### src/rtl/vend_fsm_multi_if.sv
// Front-end (coin/selection/cancel/refill) and actuator (dispense/change/status)
// signal bundle of the multi-beverage vending controller.
interface vend_fsm_multi_if #(
   parameter int N_BEV = 4,
   parameter int CW    = 16
);
   localparam int IW = (N_BEV > 1) ? $clog2(N_BEV) : 1;

   logic [CW-1:0]    coin_in;
   logic             sel_valid;
   logic [IW-1:0]    sel_id;
   logic             cancel_in;
   logic             refill_in;
   logic [IW-1:0]    refill_id;
   logic [CW-1:0]    credit_out;
   logic             bev_valid;
   logic [IW-1:0]    bev_id;
   logic             change_valid;
   logic [CW-1:0]    change_out;
   logic             coin_reject;
   logic             sel_err;
   logic [N_BEV-1:0] sold_out;
   logic             busy;

   modport master (
      output coin_in, sel_valid, sel_id, cancel_in, refill_in, refill_id,
      input  credit_out, bev_valid, bev_id, change_valid, change_out,
             coin_reject, sel_err, sold_out, busy
   );

   modport slave (
      input  coin_in, sel_valid, sel_id, cancel_in, refill_in, refill_id,
      output credit_out, bev_valid, bev_id, change_valid, change_out,
             coin_reject, sel_err, sold_out, busy
   );
endinterface

### src/rtl/vend_fsm_multi.sv
// Multi-product vending controller: coin credit, per-product price and stock,
// cancel/refund and cycle-counted dispense/change sequencing.
module vend_fsm_multi #(
   parameter int                   N_BEV       = 4,
   parameter int                   CW          = 16,
   parameter logic [N_BEV*CW-1:0]  PRICES      = {16'd100, 16'd70, 16'd50, 16'd30},
   parameter int                   STOCK_W     = 4,
   parameter int                   STOCK_INIT  = 8,
   parameter int                   STOCK_MAX   = 15,
   parameter int                   DISP_DLY    = 1,
   parameter int                   CHG_DLY     = 2,
   parameter int                   MAX_CREDIT  = 500,
   parameter int                   KEEP_CREDIT = 1
) (
   input  logic            clk,
   input  logic            rst,
   vend_fsm_multi_if.slave bus
);
   localparam int IW = (N_BEV > 1) ? $clog2(N_BEV) : 1;
   localparam int DW = 16;

   typedef enum logic [2:0] {
      IDLE      = 3'd0,
      WAIT_DISP = 3'd1,
      DISPENSE  = 3'd2,
      CHG_CHECK = 3'd3,
      WAIT_CHG  = 3'd4,
      CHANGE    = 3'd5
   } state_t;

   function automatic logic [CW-1:0] price_of(input logic [IW-1:0] idx);
      logic [CW-1:0] p;
      p = '0;
      for (int i = 0; i < N_BEV; i++) begin
         p = (idx == IW'(i)) ? PRICES[i*CW +: CW] : p;
      end
      return p;
   endfunction

   function automatic logic [CW-1:0] min_price();
      logic [CW-1:0] m;
      m = PRICES[CW-1:0];
      for (int i = 1; i < N_BEV; i++) begin
         m = (PRICES[i*CW +: CW] < m) ? PRICES[i*CW +: CW] : m;
      end
      return m;
   endfunction

   function automatic logic is_denom(input logic [CW-1:0] c);
      return (c == CW'(16'd10))  || (c == CW'(16'd20))  || (c == CW'(16'd50)) ||
             (c == CW'(16'd100)) || (c == CW'(16'd200));
   endfunction

   localparam logic [CW-1:0] MIN_PRICE = min_price();

   state_t             state_r, state_s;
   logic [DW-1:0]      cnt_r, cnt_s;
   logic [CW-1:0]      credit_r, credit_s;
   logic [IW-1:0]      id_r, id_s;
   logic [STOCK_W-1:0] stock_r [N_BEV];
   logic [STOCK_W-1:0] stock_s [N_BEV];
   logic               bev_valid_r, bev_valid_s;
   logic [IW-1:0]      bev_id_r, bev_id_s;
   logic               change_valid_r, change_valid_s;
   logic [CW-1:0]      change_out_r, change_out_s;
   logic               coin_reject_r, coin_reject_s;
   logic               sel_err_r, sel_err_s;
   logic [N_BEV-1:0]   sold_out_r, sold_out_s;
   logic               busy_r, busy_s;
   logic               dispense_s, coin_nz_s, coin_legal_s, sel_stock_s, sel_ok_s;
   logic               cancel_acc_s, sel_acc_s;
   logic [CW:0]        coin_sum_s;
   logic [N_BEV-1:0]   inc_s, dec_s;

   // Acceptance qualifiers for the inputs sampled in IDLE
   always_comb begin
      coin_nz_s    = (bus.coin_in != '0);
      coin_sum_s   = {1'b0, credit_r} + {1'b0, bus.coin_in};
      coin_legal_s = is_denom(bus.coin_in) && (coin_sum_s <= (CW+1)'(MAX_CREDIT));
      sel_stock_s  = 1'b0;
      for (int i = 0; i < N_BEV; i++) begin
         sel_stock_s = (bus.sel_id == IW'(i)) ? (stock_r[i] != '0) : sel_stock_s;
      end
      sel_ok_s     = (int'(bus.sel_id) < N_BEV) && (credit_r >= price_of(bus.sel_id)) && sel_stock_s;
      cancel_acc_s = bus.cancel_in && (credit_r != '0);
      sel_acc_s    = !cancel_acc_s && bus.sel_valid && sel_ok_s;
   end

   // Next-state and next-output logic of the sale sequencer
   always_comb begin
      state_s        = state_r;
      cnt_s          = cnt_r;
      credit_s       = credit_r;
      id_s           = id_r;
      bev_valid_s    = 1'b0;
      bev_id_s       = bev_id_r;
      change_valid_s = 1'b0;
      change_out_s   = '0;
      coin_reject_s  = coin_nz_s;
      sel_err_s      = 1'b0;
      dispense_s     = 1'b0;
      case (state_r)
         IDLE: begin
            sel_err_s = !cancel_acc_s && bus.sel_valid && !sel_ok_s;
            if (cancel_acc_s) begin
               state_s = WAIT_CHG;
               cnt_s   = '0;
            end else if (sel_acc_s) begin
               state_s = WAIT_DISP;
               cnt_s   = '0;
               id_s    = bus.sel_id;
            end else begin
               state_s = IDLE;
            end
            // A coin is only banked when no cancel or sale was taken this edge
            if (!cancel_acc_s && !sel_acc_s && coin_legal_s) begin
               credit_s      = coin_sum_s[CW-1:0];
               coin_reject_s = 1'b0;
            end else begin
               coin_reject_s = coin_nz_s;
            end
         end
         WAIT_DISP: begin
            if (cnt_r == DW'(DISP_DLY - 1)) begin
               state_s = DISPENSE;
            end else begin
               cnt_s = cnt_r + DW'(1'b1);
            end
         end
         DISPENSE: begin
            bev_valid_s = 1'b1;
            bev_id_s    = id_r;
            credit_s    = credit_r - price_of(id_r);
            dispense_s  = 1'b1;
            state_s     = CHG_CHECK;
         end
         CHG_CHECK: begin
            if (credit_r == '0) begin
               state_s = IDLE;
            end else if ((KEEP_CREDIT != 0) && (credit_r >= MIN_PRICE)) begin
               state_s = IDLE;
            end else begin
               state_s = WAIT_CHG;
               cnt_s   = '0;
            end
         end
         WAIT_CHG: begin
            if (cnt_r == DW'(CHG_DLY - 1)) begin
               state_s = CHANGE;
            end else begin
               cnt_s = cnt_r + DW'(1'b1);
            end
         end
         CHANGE: begin
            change_valid_s = 1'b1;
            change_out_s   = credit_r;
            credit_s       = '0;
            state_s        = IDLE;
         end
         default: begin
            state_s = IDLE;
         end
      endcase
      busy_s = (state_s != IDLE);
   end

   // Stock bookkeeping: a refill and a dispense of the same product cancel out
   always_comb begin
      for (int i = 0; i < N_BEV; i++) begin
         inc_s[i] = bus.refill_in && (bus.refill_id == IW'(i));
         dec_s[i] = dispense_s && (id_r == IW'(i));
         if (inc_s[i] && !dec_s[i]) begin
            stock_s[i] = (stock_r[i] >= STOCK_W'(STOCK_MAX)) ? stock_r[i] : stock_r[i] + STOCK_W'(1'b1);
         end else if (dec_s[i] && !inc_s[i]) begin
            stock_s[i] = stock_r[i] - STOCK_W'(1'b1);
         end else begin
            stock_s[i] = stock_r[i];
         end
         sold_out_s[i] = (stock_s[i] == '0);
      end
   end

   // State, stock and registered outputs
   always_ff @(posedge clk) begin
      if (rst) begin
         state_r        <= IDLE;
         cnt_r          <= '0;
         credit_r       <= '0;
         id_r           <= '0;
         for (int i = 0; i < N_BEV; i++) stock_r[i] <= STOCK_W'(STOCK_INIT);
         bev_valid_r    <= 1'b0;
         bev_id_r       <= '0;
         change_valid_r <= 1'b0;
         change_out_r   <= '0;
         coin_reject_r  <= 1'b0;
         sel_err_r      <= 1'b0;
         sold_out_r     <= (STOCK_INIT == 0) ? {N_BEV{1'b1}} : {N_BEV{1'b0}};
         busy_r         <= 1'b0;
      end else begin
         state_r        <= state_s;
         cnt_r          <= cnt_s;
         credit_r       <= credit_s;
         id_r           <= id_s;
         for (int i = 0; i < N_BEV; i++) stock_r[i] <= stock_s[i];
         bev_valid_r    <= bev_valid_s;
         bev_id_r       <= bev_id_s;
         change_valid_r <= change_valid_s;
         change_out_r   <= change_out_s;
         coin_reject_r  <= coin_reject_s;
         sel_err_r      <= sel_err_s;
         sold_out_r     <= sold_out_s;
         busy_r         <= busy_s;
      end
   end

   assign bus.credit_out   = credit_r;
   assign bus.bev_valid    = bev_valid_r;
   assign bus.bev_id       = bev_id_r;
   assign bus.change_valid = change_valid_r;
   assign bus.change_out   = change_out_r;
   assign bus.coin_reject  = coin_reject_r;
   assign bus.sel_err      = sel_err_r;
   assign bus.sold_out     = sold_out_r;
   assign bus.busy         = busy_r;
endmodule

### src/flat_wrapper.sv
// flat-port wrapper written by rule: the top's interface ports become plain ports
module vend_fsm_multi_flat 
#(
   parameter int                   N_BEV       = 4,
   parameter int                   CW          = 16,
   parameter logic [N_BEV*CW-1:0]  PRICES      = {16'd100, 16'd70, 16'd50, 16'd30},
   parameter int                   STOCK_W     = 4,
   parameter int                   STOCK_INIT  = 8,
   parameter int                   STOCK_MAX   = 15,
   parameter int                   DISP_DLY    = 1,
   parameter int                   CHG_DLY     = 2,
   parameter int                   MAX_CREDIT  = 500,
   parameter int                   KEEP_CREDIT = 1
)
  (clk, rst, bus_coin_in, bus_sel_valid, bus_sel_id, bus_cancel_in, bus_refill_in, bus_refill_id, bus_credit_out, bus_bev_valid, bus_bev_id, bus_change_valid, bus_change_out, bus_coin_reject, bus_sel_err, bus_sold_out, bus_busy);
  vend_fsm_multi_if #(.N_BEV(N_BEV), .CW(CW)) bus_i ();
  input  logic clk;
  input  logic rst;
  input wire logic [$bits(bus_i.coin_in)-1:0] bus_coin_in;
  input wire logic [$bits(bus_i.sel_valid)-1:0] bus_sel_valid;
  input wire logic [$bits(bus_i.sel_id)-1:0] bus_sel_id;
  input wire logic [$bits(bus_i.cancel_in)-1:0] bus_cancel_in;
  input wire logic [$bits(bus_i.refill_in)-1:0] bus_refill_in;
  input wire logic [$bits(bus_i.refill_id)-1:0] bus_refill_id;
  output wire logic [$bits(bus_i.credit_out)-1:0] bus_credit_out;
  output wire logic [$bits(bus_i.bev_valid)-1:0] bus_bev_valid;
  output wire logic [$bits(bus_i.bev_id)-1:0] bus_bev_id;
  output wire logic [$bits(bus_i.change_valid)-1:0] bus_change_valid;
  output wire logic [$bits(bus_i.change_out)-1:0] bus_change_out;
  output wire logic [$bits(bus_i.coin_reject)-1:0] bus_coin_reject;
  output wire logic [$bits(bus_i.sel_err)-1:0] bus_sel_err;
  output wire logic [$bits(bus_i.sold_out)-1:0] bus_sold_out;
  output wire logic [$bits(bus_i.busy)-1:0] bus_busy;
  assign bus_i.coin_in = bus_coin_in;
  assign bus_i.sel_valid = bus_sel_valid;
  assign bus_i.sel_id = bus_sel_id;
  assign bus_i.cancel_in = bus_cancel_in;
  assign bus_i.refill_in = bus_refill_in;
  assign bus_i.refill_id = bus_refill_id;
  assign bus_credit_out = bus_i.credit_out;
  assign bus_bev_valid = bus_i.bev_valid;
  assign bus_bev_id = bus_i.bev_id;
  assign bus_change_valid = bus_i.change_valid;
  assign bus_change_out = bus_i.change_out;
  assign bus_coin_reject = bus_i.coin_reject;
  assign bus_sel_err = bus_i.sel_err;
  assign bus_sold_out = bus_i.sold_out;
  assign bus_busy = bus_i.busy;
  vend_fsm_multi #(.N_BEV(N_BEV), .CW(CW), .PRICES(PRICES), .STOCK_W(STOCK_W), .STOCK_INIT(STOCK_INIT), .STOCK_MAX(STOCK_MAX), .DISP_DLY(DISP_DLY), .CHG_DLY(CHG_DLY), .MAX_CREDIT(MAX_CREDIT), .KEEP_CREDIT(KEEP_CREDIT)) u_core (.clk(clk), .rst(rst), .bus(bus_i));
endmodule
### config.mk
export PLATFORM = asap7
export DESIGN_NAME = vend_fsm_multi_flat
export DESIGN_NICKNAME = d
export VERILOG_FILES = /design/src/rtl/vend_fsm_multi_if.sv /design/src/rtl/vend_fsm_multi.sv /design/src/flat_wrapper.sv
export SDC_FILE = /design/constraint.sdc
export NUM_CORES = 1
export LEC_CHECK = 0
export BUFFER_PORTS_ARGS = -buffer_cell BUFx2_ASAP7_75t_R
export CORE_MARGIN = 0.5
export CORE_UTILIZATION = 60
export CORNER = TC
export CTS_CLUSTER_SIZE = 30
export DETAILED_ROUTE_END_ITERATION = 16
export PLACE_DENSITY = 0.83
export SETUP_SLACK_MARGIN = 2.0
export SKIP_CTS_REPAIR_TIMING = 1
export SYNTH_ARGS = -nofsm -noshare
export SYNTH_HDL_FRONTEND = slang
export SYNTH_SLANG_ARGS = --single-unit
### constraint.sdc
# times in ps, capacitances in fF
create_clock -name clk -period 540 [get_ports clk]
set_clock_uncertainty 5 [all_clocks]
set_input_delay 0 -clock clk [delete_from_list [all_inputs] [get_ports clk]]
set_output_delay 0 -clock clk [all_outputs]
set_load 0.5 [all_outputs]
======== After elaboration in Yosys (flattened, before gate mapping) ========
Memories as Yosys holds them, arrays and structs flattened.
Index checks and enable logic that the tools add are counted.
Widths: inputs -> output; s select.
word-level totals
  bits in registers ....................... 64
  bits in writable memories ............... 16
  input bits .............................. 25
  output and inout bits ................... 43
  logic and storage cells ................. 178
  memories ................................ 1
memories
  memory          words  bits a word  read ports  clocked after Yosys merged registers in  wr ports  line                  RTL
  u_core.stock_r  4      4            4           0                                        4         vend_fsm_multi.sv:60  logic [STOCK_W-1:0] stock_r [N_BEV];
operators by class
  $add $sub $neg .......................... 11
  order comparisons ....................... 7
  eq/ne operators ......................... 26
  mux-type cells .......................... 51
  bitwise operators ....................... 7
  reduce and logical (&&, ||, !) cells .... 63
operators by type and width
  cell                   count
  $mux 16                13
  $mux 4                 16
  $pmux 16 s4            1
  $pmux 16 s3            1
  $logic_not 16->1       2
  $reduce_bool 16->1     2
  $logic_and 1x1->1      24
  $reduce_bool 4->1      5
  $add 16x16->17         1
  $le 17x9->1 const B    1
  $add 16x1->16 const B  1
  $add 4x1->4 const B    4
  $eq 16x1->1 const B    1
  $eq 16x4->1 const B    1
  $eq 16x5->1 const B    1
  $eq 16x6->1 const B    1
  $eq 16x7->1 const B    1
  $eq 16x8->1 const B    1
  $ge 16x16->1           1
  $ge 16x5->1 const B    1
  $ge 4x4->1 const B     4
  $logic_not 4->1        4
  $sub 16x16->16         1
  $sub 4x1->4 const B    4
  23 further kinds       73

======== Depth between registers and ports, before layout ========
  depth after elaboration ................. 13
  gate-level depth with buffers ........... 15
  depth with buffers taken out ............ 14

======== Least setup slack after synthesis ========
OpenSTA, ideal clock, no wires.
  path type ............................... reg2reg
  start ................................... reg u_core.id_r[0]
  end ..................................... reg u_core.credit_r[13] (netlist: u_core.bus.credit_out[13])
  arrival ................................. 461.8 ps
  data required time ...................... 514.8 ps
  setup slack ............................. 53.0 ps
  cell stages (with the launch flop) ...... 16
  buffers on the path ..................... 1
  cell sequence ........................... DFFHQNx1 > BUFx2 > INVx1 > NAND2x1 > INVx1 > FAx1 > OR2x2 > AO21x1 > AO32x1 > MAJx2 > MAJx2 > AND2x2 > AND3x1 > AND3x1 > AO21x1 > OA211x2
on the way
  longest elaborated chain between the ends .. 7
  elaborated cells between the ends (all ways) .. 10
  those cells by class .................... 1 x add/sub; 3 x eq/ne; 5 x mux; 1 x reduce/logical
ends and longest elaborated chain
  item                    line                   RTL
  from (decl)             vend_fsm_multi.sv:59   logic [IW-1:0] id_r, id_s;
  from (signal assigned)  vend_fsm_multi.sv:203  id_r <= id_s;
  $logic_not 2->1         vend_fsm_multi.sv:35   p = (idx == IW'(i)) ? PRICES[i*CW +: CW] : p;
  $mux 5                  vend_fsm_multi.sv:35
  $mux 16 (2 in series)   vend_fsm_multi.sv:35
  $mux 16 *               vend_fsm_multi.sv:35
  $sub 16x16->16 *        vend_fsm_multi.sv:133  credit_s = credit_r - price_of(id_r);
  $pmux 16 s3 *           vend_fsm_multi.sv:102  case (state_r)
  to (signal assigned)    vend_fsm_multi.sv:202  credit_r <= credit_s;
  to (decl)               vend_fsm_multi.sv:58   logic [CW-1:0] credit_r, credit_s;
Mark *: on every way between the ends. The rest lies on a longest branch, timed or not.
A chain may end at the register's enable or synchronous reset.

======== Worst setup path in the final report ========
  start ................................... reg u_core.credit_r[0] (netlist: u_core.bus.credit_out[0])
  end ..................................... reg u_core.credit_r[4] (netlist: u_core.bus.credit_out[4])
on the way
  longest elaborated chain between the ends .. 10
  elaborated cells between the ends (all ways) .. 18
  those cells by class .................... 2 x add/sub; 2 x order compare; 1 x eq/ne; 2 x mux; 11 x reduce/logical
ends and longest elaborated chain
  item
  branches (longest 10 deep; another with $add 16x16->17)
Parallel ways; which one is timed is not known. The select of a mux whose other input is x is not followed.

==> flow_summary.yaml <==
status:
  status: "complete, no violations"
synth:
  synthCells: 681
  ys_ff_latch: 80
  ys_seq_area_share_pct: 28.1
  yosys.area_share.adder_pct: 1.44
  yosys-top-cells-area: "DFFHQNx1, XNOR2x2, AO21x1"
  yosys_warnings: 1
  async_flop_share_pct: 0
  synth_comb_area_leader: "simple AND/OR/NAND/NOR gates"
  ys_types: 45
  synth_top_area_share_pct: 28.1
  synth_xor_area_share_pct: 9.87
  synth_compound_area_share_pct: 23.0
  synthesis.nets: 708
  yosys-top-cells-count: "INVx1, DFFHQNx1, AO21x1, NAND2x1, NOR2x1"
  netlist.top_cell.by_area: "DFFHQNx1"
  netlist_area_sq_um: 83.0
  synth.most_common_cell: "INVx1"
  synth_ff_type: "DFFHQNx1"
  yosys.area_share.simple_pct: 29.4
  avgSynthCellArea_sq_um: 0.122
critical_path:
  slowest_delay_ps: 70
  cp_slowest_cell: "DFFHQNx1"
  path_class: "reg -> reg"
  reg2reg_depth: 13
  cp.arrival_ps: 547
  cp.depth: 13
  crit_fanout: 12
  crit_buf_inv: 2
  crit_required_ps: 588
  cp_cell_sequence: "INVx2 > AND2x2 > FAx1 > INVx1 > OA211x2 > NOR3x1 > OA21x2 > OA211x2 > XNOR2x2 > AND5x1 > AND5x2 > OR2x2 > OA211x2"
  path_delay_family: "simple AND/OR/NAND/NOR gates"
  path_common_cell: "OA211x2"
  startpoint_type: "flip-flop"
  cp-end-kind: "flip-flop"
layout:
  layout.nets: 777
  diodes: 0
  area_growth_pct: 10.9
  drive_gt1_share_pct: 35.6
floorplanning:
  die_h_um: 12.8
  start_util_pct: 61.0
  rows: 43
  pin_count: 68
  dieArea_sq_um: 163
  die_w_um: 12.8
  core_area_sq_um: 136
power:
  irDropWorstVdd_mv: 3.75
  p_per_area_nw_per_um2: 8340
  leakagePower_nw: 87.3
detailed_routing:
  avgViaCountPerCell: 7.52
  drt_iter0_drc: 160
  dr.pass1.iters: 4
  drtAntennaViolNets: 0
  drc: 0
  vias: 6328
  totalWireLength_mm: 1.58
  wl_per_cell_um: 1.88
sta:
  max_freq_mhz: 2010
  slew_viol_final: 0
  hold_viol: 0
  tns_ps: 0
  post-route-min-period_ps: 499
  timing.final.crit_share_pct: 92.3
  rsz0062_at_grt: "no"
  tightest_slew_ps: 186
  slew_headroom_pct: 42.0
  setup_viol: 0
  hold_ws_ps: 3.06
hold_path:
  holdPathStages: 6
  hold_class: "in -> reg"
clock_tree:
  clock_latency_ps: 65
  path_clk_slew_ps: 26
  cts_root_buffer: "BUFx4"
  cts_num_sinks: 80
  numCtsBuffers: 9
  cts_buffer_depth: 2
  cts_tree: "done"
  htree_levels: 3
placed_design:
  numPortBuffers: 67
  dpl.hpwl_mm: 1.22
  globalplace.congestion: 0.580
run:
  max_cap_violations: 0
global_routing:
  grt_pass1_wl_mm: 2.56
  grt_pass1_vias: 5697
  grt.total_usage_pct: 11.9
  overflow: 0
  grt_max_degree: 18
-- cell type report --
class	instances	area, sq um
tap	86	2.51
multi-input combinational	477	52.9
clock inverter	3	0.496
inverter	92	4.10
clock buffer	13	2.11
timing repair buffer	90	6.71
fill	708	43.9
sequential	80	23.3
-- state kept, by name (all words and copies together) (netlist names) --
signal,count
u_core.bus.change_out,16
u_core.bus.coin_reject,1
u_core.stock_r,16
u_core.bus.credit_out,16
u_core.bus.busy,1
u_core.state_r,3
u_core.bus.sold_out,4
u_core.id_r,2
u_core.cnt_r,16
u_core.bus.change_valid,1
u_core.bus.sel_err,1
u_core.bus.bev_valid,1
u_core.bus.bev_id,2
-- cell usage in the layout (no fill, tap or decap), drive strengths merged, types with 8 or more instances in the layout --
master,instances
BUF,103
INV,94
DFFHQN,80
AO21,47
NAND2,45
NOR2,44
XNOR2,38
AND3,35
AND2,32
OR3,26
OA211,21
AND4,20
OR2,20
OA21,19
OR4,16
OAI21,15
XOR2,13
AOI21,11
AOI221,9
AO22,8
AND5,8
-- worst register-to-register path: cells and delay by family, from the launching register on --
kind,cells,stage delay [ps]
simple gates,5,190
compound gates,4,130
flops,1,70
fa+ha+maj,1,37
buf+inv,2,32
xor+xnor,1,23
-- cell families after synthesis --
logic type               count (synthesis)
AND/OR/NAND/NOR                        258
XOR/XNOR                                51
adder cells (fa/ha/maj)                  8
flip-flops                              80
AO/OA/AOI/OAI                          160
buffers and inverters                  124
-- layer usage --
| metal | global-route usage [%] | vias up | wire [um] |
|---|---|---|---|
| M3 | 26.0 | 357 | 835 |
| M5 | 2.86 | 0 | 42 |
| M1 | - | 2496 | - |
| M6 | 0 | 0 | 0 |
| M2 | 25.4 | 3413 | 572 |
| M7 | 0 | - | 0 |
| M4 | 3.08 | 62 | 130 |
-- power breakdown --
group / internal, mW / switching, mW / total [mW]
logic: 0.188 / 0.195 / 0.384
registers: 0.207 / 0.0316 / 0.238
clock network: 0.0810 / 0.0649 / 0.146
-- stage by stage --
step                      cell area (sq um)  util (%)  instances  setup WS, ps  power (mW)
after floorplan                        83.0         -        681          53.0       0.580
after global placement                 88.6      65.1        812          51.7       0.618
after detailed placement               88.6      65.1        812          45.1       0.623
after CTS                              91.2      67.0        828          44.6       0.764
after global routing                   92.1      67.7        841          31.3       0.793
final                                  92.1      67.7        841          41.5       0.768
-- final timing paths --
kind / to / start / slack (ps)
setup / recovery: u_core.bus.credit_out[4]$_SDFFE_PP0P_ / u_core.bus.credit_out[0]$_SDFFE_PP0P_ / 41
hold reg to reg: u_core.cnt_r[11]$_SDFFE_PP0P_ / u_core.cnt_r[11]$_SDFFE_PP0P_ / 63
setup reg to reg: u_core.bus.credit_out[4]$_SDFFE_PP0P_ / u_core.bus.credit_out[0]$_SDFFE_PP0P_ / 41
hold / removal: u_core.stock_r[0][6]$_SDFF_PP0_ / bus_refill_id[0] / 3
(Power assumes the default switching activity.)
